$ cat config.mk
export PLATFORM = ihp-sg13g2
export DESIGN_NAME = byte_pair_word_assembler
export DESIGN_NICKNAME = d
export VERILOG_FILES = /design/src/rtl/byte_pair_word_assembler.sv
export SDC_FILE = /design/constraint.sdc
export NUM_CORES = 1
export LEC_CHECK = 0
export ABC_AREA = 1
export BUFFER_PORTS_ARGS = -buffer_cell sg13g2_buf_4
export CAP_MARGIN = 25
export CORE_MARGIN = 20
export CORE_UTILIZATION = 35
export DETAILED_ROUTE_END_ITERATION = 6
export GPL_TIMING_DRIVEN = 0
export MAX_ROUTING_LAYER = Metal4
export PLACE_DENSITY_LB_ADDON = 0.08
export SYNTH_ARGS = -nofsm -noshare
export SYNTH_HDL_FRONTEND = slang
export SYNTH_SLANG_ARGS = --single-unit
$ cat constraint.sdc
create_clock -name clk -period 1.78 [get_ports clk]
set_input_delay 0.267 -clock clk [delete_from_list [all_inputs] [get_ports clk]]
set_output_delay 0.267 -clock clk [all_outputs]
set_load 0.05 [all_outputs]
$ cat src/rtl/byte_pair_word_assembler.sv
`default_nettype none
// ============================================================================
//  Module      : byte_pair_word_assembler
//  Description : Rebuilds 16-bit words from a valid/ready byte stream. Pairs
//                of bytes are packed in the configured byte order and
//                presented through a one-entry output register. A flush
//                emits a padded partial word. A running counter tracks the
//                words taken by the consumer.
//  Revision    : 1.0 - initial release
// ============================================================================
module byte_pair_word_assembler #(
    parameter bit          SWAP  = 1'b1,
    parameter logic [7:0]  PAD   = 8'h00,
    parameter int unsigned CNT_W = 16
) (
    input  logic             clk,
    input  logic             rst_n,
    input  logic [7:0]       in_data,
    input  logic             in_valid,
    output logic             in_ready,
    input  logic             flush,
    output logic [15:0]      out_data,
    output logic             out_valid,
    input  logic             out_ready,
    output logic             out_partial,
    output logic [CNT_W-1:0] word_count
);

    // Assembler states: no byte held / first byte of a pair held
    localparam logic [0:0] c_EMPTY = 1'b0;
    localparam logic [0:0] c_HALF  = 1'b1;

    localparam logic [CNT_W-1:0] c_CNT_ONE = {{(CNT_W-1){1'b0}}, 1'b1};

    logic [0:0]       r_state;
    logic [0:0]       w_state_next;
    logic [7:0]       r_hold;
    logic [15:0]      r_out_data;
    logic             r_out_valid;
    logic             r_out_partial;
    logic [CNT_W-1:0] r_word_count;

    logic             w_slot_free;
    logic             w_in_ready;
    logic             w_in_xfer;
    logic             w_out_xfer;
    logic             w_load_full;
    logic             w_load_flush;
    logic             w_load;
    logic [15:0]      w_full_word;
    logic [15:0]      w_pad_word;
    logic [15:0]      w_next_data;

    // The output slot can take a new word if empty or being drained now
    assign w_slot_free = !r_out_valid || out_ready;

    // The first byte of a pair never waits; only the completing byte is
    // held off while the output slot is blocked.
    assign w_in_ready  = (r_state == c_EMPTY) ? 1'b1 : w_slot_free;

    assign w_in_xfer   = in_valid && w_in_ready;
    assign w_out_xfer  = r_out_valid && out_ready;

    // In HALF an accepted byte always implies a free slot (see w_in_ready).
    // A byte arriving together with flush wins and the flush is discarded.
    assign w_load_full  = (r_state == c_HALF) && w_in_xfer;
    assign w_load_flush = (r_state == c_HALF) && !w_in_xfer && flush && w_slot_free;
    assign w_load       = w_load_full || w_load_flush;

    // Byte placement within the assembled word
    if (SWAP) begin : g_swap
        assign w_full_word = {in_data, r_hold};
        assign w_pad_word  = {PAD, r_hold};
    end else begin : g_noswap
        assign w_full_word = {r_hold, in_data};
        assign w_pad_word  = {r_hold, PAD};
    end

    assign w_next_data = w_load_full ? w_full_word : w_pad_word;

    // Next-state decision for the pairing state machine
    always_comb begin
        w_state_next = r_state;
        case (r_state)
            c_EMPTY: begin
                if (w_in_xfer) begin
                    w_state_next = c_HALF;
                end
            end
            c_HALF: begin
                if (w_load) begin
                    w_state_next = c_EMPTY;
                end
            end
            default: begin
                w_state_next = c_EMPTY;
            end
        endcase
    end

    // State register and capture of the first byte of each pair
    always_ff @(posedge clk or negedge rst_n) begin
        if (!rst_n) begin
            r_state <= c_EMPTY;
            r_hold  <= 8'h00;
        end else begin
            r_state <= w_state_next;
            if ((r_state == c_EMPTY) && w_in_xfer) begin
                r_hold <= in_data;
            end
        end
    end

    // One-entry output register; a load in the draining cycle keeps the
    // stream bubble-free, otherwise a drain empties the slot.
    always_ff @(posedge clk or negedge rst_n) begin
        if (!rst_n) begin
            r_out_data    <= 16'h0000;
            r_out_valid   <= 1'b0;
            r_out_partial <= 1'b0;
        end else if (w_load) begin
            r_out_data    <= w_next_data;
            r_out_valid   <= 1'b1;
            r_out_partial <= w_load_flush;
        end else if (w_out_xfer) begin
            r_out_valid   <= 1'b0;
        end
    end

    // Count words taken downstream (partial words included), wrapping
    always_ff @(posedge clk or negedge rst_n) begin
        if (!rst_n) begin
            r_word_count <= '0;
        end else if (w_out_xfer) begin
            r_word_count <= r_word_count + c_CNT_ONE;
        end
    end

    assign in_ready    = w_in_ready;
    assign out_data    = r_out_data;
    assign out_valid   = r_out_valid;
    assign out_partial = r_out_partial;
    assign word_count  = r_word_count;

endmodule
`default_nettype wire

$ cat ihp-sg13g2_excerpts/config.mk
# From ihp-sg13g2/config.mk (excerpt)
# The design's config.mk overrides what is set with ?=.
export DONT_USE_CELLS += \
sg13g2_lgcp_1 \
sg13g2_sighold \
sg13g2_slgcp_1 \
sg13g2_dfrbp_2
export IO_PLACER_V ?= Metal2
export IO_PLACER_H ?= Metal3
export MIN_ROUTING_LAYER    ?= Metal2
export MAX_ROUTING_LAYER    ?= Metal5
$ cat ihp-sg13g2_excerpts/tech.lef
# From ihp-sg13g2/lef/sg13g2_tech.lef (excerpt)
LAYER Metal1
  TYPE ROUTING ;
  DIRECTION HORIZONTAL ;
  PITCH 0.42 ;
  WIDTH 0.16 ;
END Metal1
LAYER Metal2
  TYPE ROUTING ;
  DIRECTION VERTICAL ;
  PITCH 0.48 ;
  WIDTH 0.20 ;
END Metal2
LAYER Metal3
  TYPE ROUTING ;
  DIRECTION HORIZONTAL ;
  PITCH 0.42 ;
  WIDTH 0.20 ;
END Metal3
LAYER Metal4
  TYPE ROUTING ;
  DIRECTION VERTICAL ;
  PITCH 0.48 ;
  WIDTH 0.20 ;
END Metal4
LAYER Metal5
  TYPE ROUTING ;
  DIRECTION HORIZONTAL ;
  PITCH 0.42 ;
  WIDTH 0.20 ;
END Metal5
# From ihp-sg13g2/lef/sg13g2_stdcell.lef (excerpt)
SITE CoreSite
  CLASS CORE ;
  SIZE 0.48 BY 3.78 ;
END CoreSite
$ cat ihp-sg13g2_excerpts/setRC.tcl
# From ihp-sg13g2/setRC.tcl (excerpt)
# kohm/um and pF/um, for estimates until the routed wires are extracted.
set_layer_rc -layer Metal2 -resistance 2.53519E-03 -capacitance 1.69121E-04
set_layer_rc -layer Metal3 -resistance 1.54329E-03 -capacitance 1.82832E-04
set_layer_rc -layer Metal4 -resistance 6.31424E-04 -capacitance 1.66454E-04
set_layer_rc -layer Metal5 -resistance 6.84051E-04 -capacitance 8.57431E-05
set_wire_rc -signal -resistance 2.07259E-03 -capacitance 1.73072E-04
set_wire_rc -clock -resistance 2.48603E-03 -capacitance 1.44812E-04
$ cat ihp-sg13g2_excerpts/cells.lib
/* Excerpt of the cell library that the flow read, with its values unchanged. Cells: for some kinds
   of gate, the type with the most total area after synthesis of the first run. Some cells of the
   worst setup path after synthesis of the first run are included. Some of that path's arcs have
   their delay table, with only the index points near the path's slews and loads. Where several
   tables fit an arc's edges, the slowest sets its delay; tables that set no delay on this path are
   left out. Further tables are examples, with their first few index points only. Everything else is
   left out. */
/* ihp-sg13g2/lib/sg13g2_stdcell_typ_1p20V_25C.lib */
library (sg13g2_stdcell_typ_1p20V_25C) {
  delay_model : table_lookup;
  capacitive_load_unit (1,pf);
  leakage_power_unit : "1pW";
  time_unit : "1ns";
  voltage_unit : "1V";
  input_threshold_pct_fall : 50;
  input_threshold_pct_rise : 50;
  nom_temperature : 25;
  nom_voltage : 1.2;
  output_threshold_pct_fall : 50;
  output_threshold_pct_rise : 50;
  slew_lower_threshold_pct_fall : 20;
  slew_lower_threshold_pct_rise : 20;
  slew_upper_threshold_pct_fall : 80;
  slew_upper_threshold_pct_rise : 80;
  operating_conditions (sg13g2_stdcell_typ_1p20V_25C) {
    process : 1;
    temperature : 25;
    voltage : 1.2;
  }
  lu_table_template (TIMING_DELAY_7x7ds1) {
    variable_1 : input_net_transition;
    variable_2 : total_output_net_capacitance;
  }
  power_lut_template (passive_POWER_7x1ds1) {
    variable_1 : input_transition_time;
  }
  cell (sg13g2_dfrbpq_1) {
    area : 48.9888;
    cell_leakage_power : 510.516;
    pin (Q) {
      direction : "output";
      function : "IQ";
      max_capacitance : 0.3;
      timing () {
        related_pin : "CLK";
        timing_sense : non_unate;
        timing_type : rising_edge;
        cell_rise (TIMING_DELAY_7x7ds1) {
          index_1 ("0.0186, 0.0966");
          index_2 ("0.0648, 0.108");
          values ( \
            "0.336742, 0.456284", \
            "0.374646, 0.494267" \
          );
        }
      }
    }
    pin (CLK) {
      direction : "input";
      capacitance : 0.00276968;
      rise_capacitance : 0.00296935;
      fall_capacitance : 0.00253673;
      internal_power () {
        rise_power (passive_POWER_7x1ds1) {
          index_1 ("0.0186, 0.0966, 0.174");
          values ( \
            "0.0110468, 0.0106605, 0.0106869" \
          );
        }
      }
    }
    pin (D) {
      direction : "input";
      capacitance : 0.00141962;
      rise_capacitance : 0.00140953;
      fall_capacitance : 0.00142972;
    }
    pin (RESET_B) {
      direction : "input";
      capacitance : 0.00508666;
      rise_capacitance : 0.00509659;
      fall_capacitance : 0.00507838;
    }
    ff (IQ,IQN) {
      clear : "RESET_B'";
      clocked_on : "CLK";
      next_state : "D";
    }
  }
  cell (sg13g2_inv_1) {
    area : 5.4432;
    cell_leakage_power : 63.0032;
    pin (Y) {
      direction : "output";
      function : "!(A)";
      max_capacitance : 0.3;
    }
    pin (A) {
      direction : "input";
      capacitance : 0.00286745;
      rise_capacitance : 0.0029192;
      fall_capacitance : 0.00281571;
    }
  }
  cell (sg13g2_mux2_1) {
    area : 18.144;
    cell_leakage_power : 246.339;
    pin (X) {
      direction : "output";
      function : "(!S*A0)+(S*A1)";
      max_capacitance : 0.3;
    }
    pin (A0) {
      direction : "input";
      capacitance : 0.00278055;
      rise_capacitance : 0.00282301;
      fall_capacitance : 0.00273808;
    }
    pin (A1) {
      direction : "input";
      capacitance : 0.00288461;
      rise_capacitance : 0.0029269;
      fall_capacitance : 0.00284232;
    }
    pin (S) {
      direction : "input";
      capacitance : 0.00505031;
      rise_capacitance : 0.00509659;
      fall_capacitance : 0.00500403;
    }
  }
  cell (sg13g2_nand2_1) {
    area : 7.2576;
    cell_leakage_power : 81.2456;
    pin (Y) {
      direction : "output";
      function : "!(A*B)";
      max_capacitance : 0.3;
    }
    pin (A) {
      direction : "input";
      capacitance : 0.00288593;
      rise_capacitance : 0.00292764;
      fall_capacitance : 0.00284422;
    }
    pin (B) {
      direction : "input";
      capacitance : 0.00297812;
      rise_capacitance : 0.00309603;
      fall_capacitance : 0.0028602;
    }
  }
  cell (sg13g2_nand3_1) {
    area : 9.072;
    pin (Y) {
      direction : "output";
      function : "!(A*B*C)";
      max_capacitance : 0.3;
      timing () {
        related_pin : "A";
        timing_sense : negative_unate;
        timing_type : combinational;
        cell_fall (TIMING_DELAY_7x7ds1) {
          index_1 ("0.0966, 0.174");
          index_2 ("0.001, 0.0234, 0.039");
          values ( \
            "0.0694206, 0.217081, 0.310674", \
            "0.0856332, 0.252329, 0.347774" \
          );
        }
      }
    }
    pin (A) {
      direction : "input";
      capacitance : 0.00287977;
      rise_capacitance : 0.00291574;
      fall_capacitance : 0.0028438;
    }
    pin (B) {
      direction : "input";
      capacitance : 0.00300949;
      rise_capacitance : 0.00311491;
      fall_capacitance : 0.00290407;
    }
    pin (C) {
      direction : "input";
      capacitance : 0.00297917;
      rise_capacitance : 0.00310025;
      fall_capacitance : 0.00285809;
    }
  }
  cell (sg13g2_nand4_1) {
    area : 10.8864;
    pin (Y) {
      direction : "output";
      function : "!(A*B*C*D)";
      max_capacitance : 0.3;
      timing () {
        related_pin : "A";
        timing_sense : negative_unate;
        timing_type : combinational;
        cell_fall (TIMING_DELAY_7x7ds1) {
          index_1 ("0.0186, 0.0966, 0.174");
          index_2 ("0.001, 0.0234, 0.039");
          values ( \
            "0.0571422, 0.23621, 0.358715", \
            "0.0832838, 0.269501, 0.392465", \
            "0.101703, 0.302745, 0.426483" \
          );
        }
      }
    }
    pin (A) {
      direction : "input";
      capacitance : 0.00287103;
      rise_capacitance : 0.00290247;
      fall_capacitance : 0.00283958;
    }
    pin (B) {
      direction : "input";
      capacitance : 0.00301034;
      rise_capacitance : 0.00310698;
      fall_capacitance : 0.00291369;
    }
    pin (C) {
      direction : "input";
      capacitance : 0.00302907;
      rise_capacitance : 0.00313842;
      fall_capacitance : 0.00291972;
    }
    pin (D) {
      direction : "input";
      capacitance : 0.00299934;
      rise_capacitance : 0.00312127;
      fall_capacitance : 0.00287742;
    }
  }
  cell (sg13g2_nor3_2) {
    area : 16.3296;
    pin (Y) {
      direction : "output";
      function : "!(A+B+C)";
      max_capacitance : 0.6;
      timing () {
        related_pin : "C";
        timing_sense : negative_unate;
        timing_type : combinational;
        cell_rise (TIMING_DELAY_7x7ds1) {
          index_1 ("0.0186, 0.0966, 0.174, 0.3294");
          index_2 ("0.001, 0.0468, 0.078");
          values ( \
            "0.0462979, 0.253526, 0.390759", \
            "0.0695274, 0.282839, 0.420789", \
            "0.0837911, 0.313448, 0.451341", \
            "0.103388, 0.372808, 0.514885" \
          );
        }
      }
    }
    pin (A) {
      direction : "input";
      capacitance : 0.00575969;
      rise_capacitance : 0.00569391;
      fall_capacitance : 0.00582547;
    }
    pin (B) {
      direction : "input";
      capacitance : 0.0057518;
      rise_capacitance : 0.00575015;
      fall_capacitance : 0.00575344;
    }
    pin (C) {
      direction : "input";
      capacitance : 0.00557185;
      rise_capacitance : 0.00574315;
      fall_capacitance : 0.00540054;
    }
  }
  cell (sg13g2_o21ai_1) {
    area : 9.072;
    cell_leakage_power : 126.64;
    pin (Y) {
      direction : "output";
      function : "!((A1+A2)*B1)";
      max_capacitance : 0.3;
    }
    pin (A1) {
      direction : "input";
      capacitance : 0.00337155;
      rise_capacitance : 0.00346418;
      fall_capacitance : 0.00327892;
    }
    pin (A2) {
      direction : "input";
      capacitance : 0.0033406;
      rise_capacitance : 0.00352754;
      fall_capacitance : 0.00315366;
    }
    pin (B1) {
      direction : "input";
      capacitance : 0.00320963;
      rise_capacitance : 0.00329962;
      fall_capacitance : 0.00311964;
    }
  }
  cell (sg13g2_xnor2_1) {
    area : 14.5152;
    pin (Y) {
      direction : "output";
      function : "!(A^B)";
      max_capacitance : 0.3;
      timing () {
        related_pin : "B";
        timing_sense : positive_unate;
        timing_type : combinational;
        when : "A";
        cell_fall (TIMING_DELAY_7x7ds1) {
          index_1 ("0.0186, 0.0966, 0.174");
          index_2 ("0.001, 0.0234, 0.039");
          values ( \
            "0.0719399, 0.16319, 0.226812", \
            "0.103958, 0.197621, 0.261463", \
            "0.124748, 0.219568, 0.283388" \
          );
        }
      }
    }
    pin (A) {
      direction : "input";
      capacitance : 0.00562179;
      rise_capacitance : 0.00565498;
      fall_capacitance : 0.0055886;
    }
    pin (B) {
      direction : "input";
      capacitance : 0.00508831;
      rise_capacitance : 0.00510961;
      fall_capacitance : 0.00506701;
    }
  }
}
# Yosys cells after proc, flatten, opt, wreduce, memory -nomap -nowiden
# Index checks and enable logic that the tools add are counted.
[word_totals]
register_bits = 43
input_bits = 13
[classes]
reduce_logical = 12
bitwise_logic = 1
n_mux = 7
add_sub_neg = 1
[ops]
columns = ["cell", "count"]
rows = [
  ["adder 16 x 1 -> 16 bit (second input constant)", 1],
  ["2-to-1 mux 16 bit", 1],
  ["logical AND 1 bit", 7],
  ["2-to-1 mux 1 bit", 5],
  ["logical NOT 1 bit", 2],
  ["logical OR 1 bit", 2],
  ["case mux 1 bit (2 select lines)", 1],
  ["nonzero test 2 bit", 1],
  ["inverter 1 bit", 1],
]

# Logic depth before layout (Yosys ltp)
# Gate-level depths: netlist of the first run.
[depth]
word_depth = 11
depth_mapped = 9

# Least setup slack after synthesis of the first run
# OpenSTA, ideal clock, no wires.
[synth_path]
path_type = "register to register"
from = "register r_word_count[0], in the netlist word_count[0]"
to = "register r_word_count[15], in the netlist word_count[15]"
path_stages_with_launch = 9
setup_ps = 129
t_arrival_ps = 1334
path_buffers = 0
setup_slack_ps = 317
t_required_ps = 1651
path_cell_list = "dfrbpq_1 -> nand2_2 -> nor3_2 -> nand4_1 -> nor3_2 -> nand3_1 -> nor3_2 -> nand3_1 -> xnor2_1"
[synth_via]
elab_chain_cells = 1
[synth_lines]
columns = ["item", "line_no", "rtl"]
rows = [
  ["start, declared", "41", "logic [CNT_W-1:0] r_word_count;"],
  ["start signal, assigned", "135", "r_word_count <= r_word_count + c_CNT_ONE;"],
  ["adder 16 x 1 -> 16 bit", "135", ""],
]
# Every way passes these cells.
# A chain may end at the register's enable or synchronous reset.

# Worst setup path in the final report of the first run
[layout_path]
from = "register r_word_count[0], in the netlist word_count[0]"
to = "register r_word_count[14], in the netlist word_count[14]"
# The elaborated chain is that of the path after synthesis.

# The excerpt's cells in the synthesized netlist of the first run
[synth_cell_usage]
columns = ["cell", "count", "area_um2"]
rows = [
  ["dfrbpq_1", 43, 2106.5],
  ["o21ai_1", 19, 172.4],
  ["nand2_1", 23, 166.9],
  ["mux2_1", 8, 145.2],
  ["inv_1", 20, 108.9],
  ["xnor2_1", 7, 101.6],
  ["nor3_2", 3, 49.0],
  ["nand3_1", 5, 45.4],
  ["nand4_1", 4, 43.5],
  ["types not in the excerpt (7)", 22, 201.4],
  ["all cells", 154, 3140.7],
]

# Cell delays on the worst setup path before layout of the first run
# OpenSTA, ideal clock, no wires.
[synth_path_start]
path_type = "register to register"
launch_clock_arrival_ns = 0.0000
[synth_arcs]
columns = ["cell", "arc", "edge_in_out", "input_slew_ns", "load_cap_pF", "cell_delay_ns"]
rows = [
  ["dfrbpq_1", "CLK->Q", "rise->rise", 0.0000, 0.0707, 0.3439],
  ["nand2_2", "A->Y", "rise->fall", 0.2925, 0.0054, 0.0895],
  ["nor3_2", "C->Y", "fall->rise", 0.0694, 0.0058, 0.0836],
  ["nand4_1", "A->Y", "rise->fall", 0.0802, 0.0054, 0.1141],
  ["nor3_2", "C->Y", "fall->rise", 0.1267, 0.0141, 0.1381],
  ["nand3_1", "A->Y", "rise->fall", 0.1367, 0.0159, 0.1823],
  ["nor3_2", "C->Y", "fall->rise", 0.1769, 0.0170, 0.1645],
  ["nand3_1", "A->Y", "rise->fall", 0.1594, 0.0051, 0.1122],
  ["xnor2_1", "B->Y", "fall->fall", 0.0978, 0.0014, 0.1061],
]
[synth_path_end]
t_arrival_ns = 1.3342
t_required_ns = 1.6508
setup_slack_ns = 0.3166

==> results of run 1 <==
==> state kept, by name (all words and copies together) (netlist names) <==
signal       count
word_count      16
out_partial      1
r_state          1
out_valid        1
out_data        16
r_hold           8
==> how the worst min path moves through the flow <==
stage                endpoint  cells past startpoint           start
2_1_floorplan       r_hold[0]                      2       r_hold[0]
3_3_place_gp   word_count[15]                      1  word_count[15]
3_5_place_dp   word_count[15]                      1  word_count[15]
4_1_cts             r_hold[6]                      3      in_data[6]
5_1_grt             r_hold[2]                      3      in_data[2]
6_report            r_hold[6]                      3      in_data[6]
==> worst register-to-register path, stage by stage (launching register included) <==
cell and delay (ns):
dfrbpq_1 0.26, nand2_2 0.07, nor3_2 0.09, nand4_1 0.13
nor3_2 0.16, nand3_1 0.22, nor3_2 0.21, nand2_1 0.13
nor2_1 0.09, a21oi_1 0.05
==> power breakdown <==
| part | internal, mW | switching, mW | total [mW] |
|---|---|---|---|
| clock | 0.194 | 0.211 | 0.405 |
| combinational | 0.412 | 0.656 | 1.07 |
| sequential | 1.76 | 0.153 | 1.92 |
==> area by class of cell <==
class	count	area (sq um)
Clock buffer	9	131
Inverter	22	123
Multi-Input combinational cell	86	889
Fill cell	511	4530
Timing Repair Buffer	57	755
Clock inverter	5	27.2
Buffer	3	21.8
Sequential cell	43	2110
==> per-layer routing <==
layer / GRT usage / routed length (um) / up-vias
Metal4: 0 / 17 / 0
Metal5: - / 0 / -
Metal3: 0.0772 / 2710 / 2
Metal1: - / - / 672
Metal2: 0.128 / 3350 / 566
==> synthesized netlist by cell type, drive strengths merged <==
cell type,number
o21ai,19
xnor2,7
nand3,5
nor2b,4
nand4,4
dfrbpq,43
nand2,24
nor3,3
buf,3
nor2,4
a21oi,5
inv,22
mux2,8
xor2,3
==> cell usage in the layout, fill, tap and decap left out <==
cell and n:
a21oi_1 5, buf_1 13, buf_4 56, dfrbpq_1 43
inv_1 25, inv_2 2, mux2_1 8, nand2_1 23
nand2_2 1, nand3_1 5, nand4_1 4, nor2_1 4
nor2b_1 4, nor3_2 3, o21ai_1 19, xnor2_1 7
xor2_1 3
==> per-stage QoR <==
stage	setup slack [ns]	power [mW]	utilization	hold slack [ns]
floorplan	0.317	2.56	-	0.268
global placement	0.331	2.98	0.446	0.273
detailed placement	0.173	3.02	0.454	0.275
CTS	0.243	3.43	0.473	0.219
global route	0.0706	3.54	0.473	0.219
finish	0.262	3.39	0.473	0.232
==> logic make-up (layout without fill, tap and decap cells) <==
| group | after synthesis | in the layout | share of synthesized area |
|---|---|---|---|
| and+or+nand+nor | 44 | 44 | 0.121 |
| DFF | 43 | 43 | 0.671 |
| buffers and inverters | 25 | 96 | 0.0462 |
| AOI/OAI and AO/OA | 24 | 24 | 0.0693 |
| xor gates and xnor gates | 10 | 10 | 0.0462 |
| muxes | 8 | 8 | 0.0462 |
==> results by group, run 1 <==
Critical path
  – WP depth: 9
  – Crit path cell chain: nand2_2 > nor3_2 > nand4_1 > nor3_2 > nand3_1 > nor3_2 > nand2_1 > nor2_1 > a21oi_1
  – Crit path buf inv count: 0
  – Worst setup startpoint: word_count[0]
  – CP Launch Type: register
  – Reg2reg end: word_count[14]
  – Max FO, Critical Path: 6
  – Most used cell, CP: nor3_2
  – CP max stage cell: dfrbpq_1
  – Worst path top cell family by delay: simple AND/OR/NAND/NOR gates
  – CP max stage delay: between 0.2 and 0.3 ns
  – CP Capture Point: word_count[14]
  – Worst Reg-to-Reg Cells: 9
  – Reg2reg start: word_count[0]
  – Critical Path AT: 1.62 ns
  – Reg2reg setup slack: between 0.2 and 0.3 ns
  – CP Capture Type: register
  – WP data required: 1.89 ns
  – CP Class: register to register

STA
  – Crit path time final: 1.52 ns
  – Setup TNS: 0 ns
  – RSZ-0062 raised after global routing: no
  – Max-fanout violation count: 0
  – Worst slew margin: 0.894
  – FMAX: 0.659 GHz
  – Clk_skew: 0.00568 ns
  – Tcrit/Tclk final: 0.853
  – Slew Limit Fails: 0
  – Slew @ Worst Pin: 0.267 ns
  – Hold Fails Final Rpt: 0
  – Final setup viols: 0

Finish
  – Layout cell share with drive strength beyond 1: 0.276
  – Non-filler cells, final: between 200 and 250
  – N_diodes: 0
  – Final Instance Area: a little over 4000 sq um
  – Nets@finish: ~240
  – Layout area overhead: 29.1%

Placement
  – Hpwl dp: 4760 um
  – Gpl congestion: roughly 0.64
  – Placed insts: 211
  – Area after DPL: 3900 sq um
  – I/O Buffers: 47

Logic synthesis
  – Dominant cell type by area after synthesis: dfrbpq_1
  – Warnings, synthesis: 1
  – Syn Inst Count: approximately 150
  – Synthesized net count: 167
  – Synth cell types: 16
  – Yosys reg bits: 43
  – Synth Cell Area: 3140 sq um
  – Top post-synthesis cells by area: dfrbpq_1 (67%), o21ai_1 (5.5%), nand2_1 (5.3%)
  – Average size of a mapped cell: a little over 20 sq um
  – Synth top area share: 0.671
  – Register area share after synthesis: 0.671

Power and ir drop
  – Leak pwr: 307 nW
  – VDD IR max: 0.0153 V
  – Power Dens Cells: 836 nW/um^2

Detailed routing
  – WL final: 6070 um
  – Drt via density: 5.51
  – # DRC: 0
  – Drt initial violations: 49
  – Via count: 1,240
  – WL per Instance: 27.0 um
  – Number of nets still failing antenna checks after routing: 0
  – Drt first pass iters: 4

Clock tree
  – CTS buffer count: 9
  – Post-CTS resize count: 0
  – Clk root buf: buf_4
  – Reg clk slew, reported paths: 0.05 ns
  – Htree depth: 3
  – Worst-Skew Late Latency: approximately 0.23 ns
  – Max clock buf depth: 2
  – Postcts setup bufs: 0
  – Num Clock Sinks: 43
  – CTS tree: built
  – Cts hold-fix bufs: 0

Global routing
  – All-layer global routing usage: 0.0693
  – Largest net degree at the start of global routing: 9
  – Gr ovfl total: 0
  – Vias in the first global route: about 1,400
  – Global-route wire length before repair: 9450 um
  – Initial antenna violation count: 0

Min path
  – Min-delay worst type: input port to register

Status
  – Status: complete, no violations

Floorplanning
  – Initial Util: 0.366
  – Tapcell Cnt: 0
  – Die area: 18,200 sq um
  – Io pins: 48
  – Floorplan row count: 24
  – Die height: 135 um
  – Core region area: approximately 8600 sq um
  – Chip width: roughly 130 um

Job
  – Max-Cap Viols: 0
Power figures use the tool's default switching activity.
==> inputs of run 2 (changes only) <==
--- a/config.mk
+++ b/config.mk
@@ -11,7 +11,6 @@
 export CORE_MARGIN = 20
 export CORE_UTILIZATION = 35
 export DETAILED_ROUTE_END_ITERATION = 6
-export GPL_TIMING_DRIVEN = 0
 export MAX_ROUTING_LAYER = Metal4
 export PLACE_DENSITY_LB_ADDON = 0.08
 export SYNTH_ARGS = -nofsm -noshare
==> run 2 against run 1 <==
  * Via count decreased by 3.7%
  * Die area unchanged
  * Combinational power about the same
  * Sequential power about the same
  * Global-route usage decreased by 0.40 points
  * Sequential share of layout area increased by 0.19 points
  * Critical endpoint is now word_count[13]
  * Fmax increased by 3.4%
  * Non-clock buffer count decreased by 2
  * Clock power increased by 2%
  * Worst hold slack got worse by 0.0063 ns
  * Utilization decreased by 0.17 points
==> results by group, run 2 (same netlist as run 1, synthesis figures left out) <==
Status
  – Status: complete, no violations

Critical path
  – Worst Reg-to-Reg Cells: 8 (-1)
  – CP max stage delay: 0.26 ns (about the same)
  – CP Class: register to register
  – CP Capture Type: register
  – CP max stage cell: dfrbpq_1
  – WP data required: 1.89 ns (about the same)
  – Reg2reg setup slack: 0.31 ns (+0.05 ns)
  – WP depth: 8 (-1)
  – CP Capture Point: word_count[13]
  – Most used cell, CP: nor3_2
  – CP Launch Type: register
  – Worst path top cell family by delay: simple AND/OR/NAND/NOR gates
  – Crit path buf inv count: 0 (unchanged)
  – Crit path cell chain: nand2_2 > nor3_2 > nand4_1 > nor3_2 > nand3_1 > nor3_2 > nand2_1 > xnor2_1
  – Worst setup startpoint: word_count[0]
  – Reg2reg start: word_count[0]
  – Critical Path AT: 1.57 ns (-0.05 ns)
  – Reg2reg end: word_count[13]
  – Max FO, Critical Path: 6 (unchanged)

Power and ir drop
  – Total power draw: 3.37 mW (-0.55%)
  – Combinational power share: 0.310 (-0.005)
  – Leak pwr: 307 nW (about the same)
  – Seq pwr share: 0.568 (+0.003)
  – NetSw: 1.01 mW (-1.4%)
  – Internal Power: 2.36 mW (-0.19%)
  – Power Dens Cells: 835 nW/um^2 (-0.19%)
  – VDD IR max: 0.00518 V (-66%)
  – Clk network pwr share: 0.122 (+0.002)
  – Sw frac: 0.299 (-0.00249)

Floorplanning
  – Initial Util: 0.366 (unchanged)
  – Die height: 135 um (unchanged)
  – Tapcell Cnt: 0 (unchanged)
  – Core region area: 8580 sq um (unchanged)
  – Chip width: 135 um (unchanged)
  – Io pins: 48 (unchanged)
  – Die area: 18,200 sq um (unchanged)
  – Floorplan row count: 24 (unchanged)

Global routing
  – Largest net degree at the start of global routing: 9 (unchanged)
  – Initial antenna violation count: 0 (unchanged)
  – Gr ovfl total: 0 (unchanged)
  – Vias in the first global route: 1,351 (-1.6%)
  – Global-route wire length before repair: 8930 um (-5.6%)
  – All-layer global routing usage: 0.0652 (-0.00404)

Detailed routing
  – Metal4 wire len: 0 um (-100%)
  – Metal3 WL: 2550 um (-5.9%)
  – Via count: 1,194 (-3.7%)
  – Drt initial violations: 36 (-27%)
  – Drt via density: 5.35 (-2.8%)
  – Number of nets still failing antenna checks after routing: 0 (unchanged)
  – WL final: 5660 um (-6.9%)
  – WL Metal2: 3110 um (-7.1%)
  – Drt first pass iters: 4 (unchanged)
  – WL per Instance: 25.4 um (-6.0%)
  – # DRC: 0 (unchanged)

Clock tree
  – Worst-Skew Late Latency: 0.23 ns (about the same)
  – Postcts setup bufs: 0 (unchanged)
  – Max clock buf depth: 2 (unchanged)
  – CTS buffer count: 9 (unchanged)
  – Clk root buf: buf_4
  – Cts hold-fix bufs: 0 (unchanged)
  – Htree depth: 3 (unchanged)
  – Num Clock Sinks: 43 (unchanged)
  – Post-CTS resize count: 0 (unchanged)
  – Reg clk slew, reported paths: 0.05 ns (about the same)
  – CTS tree: built

Finish
  – Commonest non-fill, non-tap cell in the layout: buf_4
  – Nets@finish: 233 (-0.85%)
  – Commonest non-fill, non-tap cells in the layout: buf_4 (56), dfrbpq_1 (43), inv_1 (25), nand2_1 (23), o21ai_1 (19)
  – Final Instance Area: 4040 sq um (-0.36%)
  – N_diodes: 0 (unchanged)
  – Layout cell share with drive strength beyond 1: 0.278 (+0.00247)
  – Layout area overhead: 28.6%
  – Fill cell count: 516 (+0.98%)

STA
  – FMAX: 0.682 GHz (+3.4%)
  – RSZ-0062 raised after global routing: no
  – Max-fanout violation count: 0 (unchanged)
  – Hold Fails Final Rpt: 0 (unchanged)
  – Worst slew margin: 0.901 (+0.00778)
  – Hold slack final: 0.225 ns (-0.00628 ns)
  – Setup TNS: 0 ns (unchanged)
  – Tcrit/Tclk final: 0.824 (-0.0284)
  – Slew Limit Fails: 0 (unchanged)
  – Final setup viols: 0 (unchanged)
  – Slew @ Worst Pin: 0.247 ns (-0.0195 ns)
  – Crit path time final: 1.47 ns (-0.0505 ns)
  – Clk_skew: 0.00473 ns (-0.000953 ns)

Placement
  – Gpl congestion: 0.644 (+0.45%)
  – Hpwl dp: 4320 um (-9.3%)
  – I/O Buffers: 47 (unchanged)
  – Area after DPL: 3880 sq um (-0.37%)

Min path
  – Hold path startpoint: in_data[6]
  – Worst Hold Path Cells: 3 (unchanged)
  – Min-delay worst type: input port to register

Job
  – Max-Cap Viols: 0 (unchanged)
run 2: cell type report:
type / count / area, sq um / area share
Clock buffer: 9 / 131 / 0.0323
Clock inverter: 5 / 27.2 / 0.00674
Inverter: 22 / 123 / 0.0305
Multi-Input combinational cell: 86 / 889 / 0.220
Sequential cell: 43 / 2110 / 0.522
Timing Repair Buffer: 58 / 762 / 0.189
run 2: worst min-delay path by stage:
stage                                 to  slack, ns
final                          r_hold[6]       0.23
after detailed placement  word_count[15]       0.28
after global placement         r_hold[6]       0.28
after floorplan                r_hold[0]       0.27
after CTS                    out_partial       0.22
after global routing        out_data[10]       0.22
run 2: power by group through the flow:
stage	combinational [mW]	sequential (mW)	clock, mW
floorplan	0.287	2.27	0
global placement	1.06	1.92	0
detailed placement	1.07	1.93	0
CTS	1.07	1.92	0.425
global route	1.13	1.95	0.463
finish	1.05	1.91	0.412
run 2: worst register-to-register path: stages (launching register included):
cell      delay [ns]
dfrbpq_1        0.26
nand2_2         0.07
nor3_2          0.09
nand4_1         0.12
nor3_2          0.15
nand3_1         0.22
nor3_2          0.19
nand2_1         0.12
xnor2_1         0.12
run 2: routing by layer:
layer | track usage | share of wire | vias to the layer above
Metal5 | - | 0 | -
Metal1 | - | - | 671
Metal3 | 0.0724 | 0.45 | 0
Metal2 | 0.121 | 0.55 | 523
Metal4 | 0 | 0 | 0
run 2: stage by stage:
step | instances | util | setup slack, ns
after floorplan | 154 | - | 0.317
after global placement | 209 | 0.452 | 0.391
after detailed placement | 209 | 0.452 | 0.324
after CTS | 223 | 0.471 | 0.292
after global routing | 223 | 0.471 | 0.114
final | 223 | 0.471 | 0.313
==> inputs of run 3 (changes only) <==
--- a/config.mk
+++ b/config.mk
@@ -5,7 +5,7 @@
 export SDC_FILE = /design/constraint.sdc
 export NUM_CORES = 1
 export LEC_CHECK = 0
-export ABC_AREA = 1
+export ABC_AREA = 0
 export BUFFER_PORTS_ARGS = -buffer_cell sg13g2_buf_4
 export CAP_MARGIN = 25
 export CORE_MARGIN = 20
==> constraint.sdc (replaced) <==
create_clock -name clk -period 1.3 [get_ports clk]
set_input_delay 0.195 -clock clk [delete_from_list [all_inputs] [get_ports clk]]
set_output_delay 0.195 -clock clk [all_outputs]
set_load 0.05 [all_outputs]
==> run 3 against run 2 <==
  * Critical path depth fell by 3
  * Clock skew rose by 0.0016 ns
  * Cell count fell by 1.8%
  * Fmax rose by 26%
  * Flip-flop and latch count did not move
  * Combinational power rose by 37%
  * Final area rose by 0.85%
  * Global-route usage fell by 0.075 points
  * Power rose by 38%
  * Setup slack got worse by 0.17 ns
  * Critical path type unchanged
==> results by group, run 3 <==
Global routing
  – Vias in the first global route: 1,333 (-1.3%)
  – Largest net degree at the start of global routing: 9 (unchanged)
  – Gr ovfl total: 0 (unchanged)
  – Global-route wire length before repair: 8850 um (-0.90%)
  – Initial antenna violation count: 0 (unchanged)
  – All-layer global routing usage: 0.0645 (-0.000748)

Critical path
  – CP max stage cell: nand4_1
  – Reg2reg setup slack: 0.14 ns (-0.17 ns)
  – Crit path buf inv count: 1 (+1)
  – CP Capture Type: register
  – Critical Path AT: 1.27 ns (-0.30 ns)
  – CP Class: register to register
  – WP data required: 1.41 ns (-0.48 ns)
  – CP Launch Type: register
  – Worst path top cell family by delay: simple AND/OR/NAND/NOR gates
  – Crit path cell chain: nand4_1 > buf_1 > nor3_1 > nand3_1 > xnor2_1
  – Max FO, Critical Path: 4 (-2)
  – CP max stage delay: 0.23 ns (-0.03 ns)

Logic synthesis
  – Synth top area share: 0.671 (+0.000776)
  – Syn Inst Count: 146 (-5.2%)
  – Top post-synthesis cells by area: dfrbpq_1 (67%), nand2_1 (5.6%), xnor2_1 (5.1%)
  – Top post-synthesis cells by count: dfrbpq_1 (43), nand2_1 (24), o21ai_1 (16)
  – Dominant cell type by area after synthesis: dfrbpq_1
  – Warnings, synthesis: 1 (unchanged)
  – Average size of a mapped cell: 21.5 sq um (+5.4%)
  – Register area share after synthesis: 0.671 (+0.000776)
  – Synthesized net count: 159 (-4.8%)
  – Yosys reg bits: 43 (unchanged)
  – Synth Flop Type: dfrbpq_1
  – Synth cell types: 17 (+1)
  – Synth Cell Area: 3140 sq um (-0.12%)
  – Top-count cell post-synth: dfrbpq_1

Clock tree
  – Postcts setup bufs: 0 (unchanged)
  – Post-CTS resize count: 0 (unchanged)
  – Htree depth: 3 (unchanged)
  – Num Clock Sinks: 43 (unchanged)
  – CTS tree: built
  – Cts hold-fix bufs: 0 (unchanged)
  – Worst-Skew Late Latency: 0.23 ns (about the same)
  – Reg clk slew, reported paths: 0.05 ns (about the same)
  – CTS buffer count: 9 (unchanged)
  – Max clock buf depth: 2 (unchanged)
  – Clk root buf: buf_4

Detailed routing
  – WL final: 5720 um (+1.1%)
  – WL per Instance: 26.1 um (+3.0%)
  – Metal4 wire len: 0 um (unchanged)
  – WL Metal2: 3130 um (+0.84%)
  – Drt via density: 5.59 (+4.4%)
  – Number of nets still failing antenna checks after routing: 0 (unchanged)
  – Drt initial violations: 70 (+94%)
  – Drt first pass iters: 3 (-1)
  – Metal3 WL: 2590 um (+1.5%)
  – Via count: 1,224 (+2.5%)
  – # DRC: 0 (unchanged)

Power and ir drop
  – Power Dens Cells: 1140 nW/um^2 (+37%)
  – Leak pwr: 307 nW (about the same)
  – Internal Power: 3.29 mW (+39%)
  – Clk network pwr share: 0.126 (+0.004)
  – Seq pwr share: 0.566 (-0.002)
  – Sw frac: 0.294 (-0.00430)
  – Total power draw: 4.66 mW (+38%)
  – VDD IR max: 0.00786 V (+52%)
  – NetSw: 1.37 mW (+36%)
  – Combinational power share: 0.308 (-0.002)

Status
  – Status: complete, no violations

Finish
  – Layout area overhead: 29.8%
  – Commonest non-fill, non-tap cells in the layout: buf_4 (56), dfrbpq_1 (40), nand2_1 (24), o21ai_1 (16), buf_1 (15)
  – Commonest non-fill, non-tap cell in the layout: buf_4
  – Layout cell share with drive strength beyond 1: 0.283 (+0.00508)
  – Nets@finish: 227 (-2.6%)
  – Non-filler cells, final: 219 (-1.8%)
  – N_diodes: 0 (unchanged)
  – Fill cell count: 495 (-4.1%)
  – Final Instance Area: 4070 sq um (+0.85%)

STA
  – Clk_skew: 0.00634 ns (+0.00161 ns)
  – Hold slack final: 0.151 ns (-0.0744 ns)
  – RSZ-0062 raised after global routing: no
  – Worst slew margin: 0.904 (+0.00282)
  – FMAX: 0.862 GHz (+26%)
  – Max-fanout violation count: 0 (unchanged)
  – Crit path time final: 1.16 ns (-0.307 ns)
  – Slew Limit Fails: 0 (unchanged)
  – Hold Fails Final Rpt: 0 (unchanged)
  – Final setup viols: 0 (unchanged)
  – Slew @ Worst Pin: 0.240 ns (-0.00707 ns)
  – Setup TNS: 0 ns (unchanged)
  – Tcrit/Tclk final: 0.892 (+0.0681)

Floorplanning
  – Io pins: 48 (unchanged)
  – Die height: 135 um (about the same)
  – Core region area: 8530 sq um (-0.51%)
  – Die area: 18,100 sq um (about the same)
  – Tapcell Cnt: 0 (unchanged)
  – Chip width: 135 um (about the same)
  – Initial Util: 0.368 (+0.00144)
  – Floorplan row count: 24 (unchanged)

Placement
  – Area after DPL: 3890 sq um (+0.14%)
  – Placed insts: 201 (-3.8%)
  – Gpl congestion: 0.633 (-1.7%)
  – I/O Buffers: 47 (unchanged)
  – Hpwl dp: 4450 um (+3.0%)

Job
  – Max-Cap Viols: 0 (unchanged)

Min path
  – Min-delay worst type: input port to register
## run 3: worst paths after layout
check                               from              to  depth (start not counted)
max                        word_count[0]  word_count[11]                          5
min reg2reg                    r_hold[0]       r_hold[0]                          2
min in group asynchronous          rst_n   word_count[1]                          1
min                           in_data[3]       r_hold[3]                          3
max reg2reg                word_count[0]  word_count[11]                          5
max in group asynchronous          rst_n  word_count[11]                          3
## run 3: kinds of logic after synthesis
kind of cell / share of synthesized area
simple gates: 0.135
flops: 0.671
compound gates: 0.0463
xor+xnor: 0.0740
buf+inv: 0.0272
mux: 0.0463
## run 3: worst min-delay path: cells and delay by family
family / cells / cell delay, ns
AOI/OAI and AO/OA: 1 / 0.06
buffers and inverters: 2 / 0.10
## run 3: metrics by stage
step | utilization | setup slack, ns
6_report | 0.477 | 0.140
5_1_grt | 0.477 | 0.0585
4_1_cts | 0.476 | 0.120
3_5_place_dp | 0.455 | 0.0735
3_3_place_gp | 0.455 | 0.0994
2_1_floorplan | - | 0.0820
## run 3: metal layers
metal / up-vias / track usage / share of wire
Metal5: - / - / 0
Metal4: 0 / 0 / 0
Metal3: 0 / 0.0726 / 0.45
Metal2: 560 / 0.118 / 0.55
Metal1: 664 / - / -
## run 3: area by class of cell
type / instances / area [sq um] / area share
inverters: 9 / 49.0 / 0.0120
clock inverters: 5 / 27.2 / 0.00668
repair buffers: 62 / 795 / 0.195
flip-flops and latches: 43 / 2110 / 0.518
multi-input cells: 89 / 945 / 0.232
clock buffers: 11 / 145 / 0.0356
## run 3: power groups by stage
stage / Combinational [mW] / Sequential, mW / Clock [mW]
2_1_floorplan: 0.394 / 3.13 / 0
4_1_cts: 1.46 / 2.65 / 0.609
3_3_place_gp: 1.45 / 2.65 / 0
5_1_grt: 1.54 / 2.68 / 0.653
3_5_place_dp: 1.46 / 2.67 / 0
6_report: 1.44 / 2.64 / 0.585
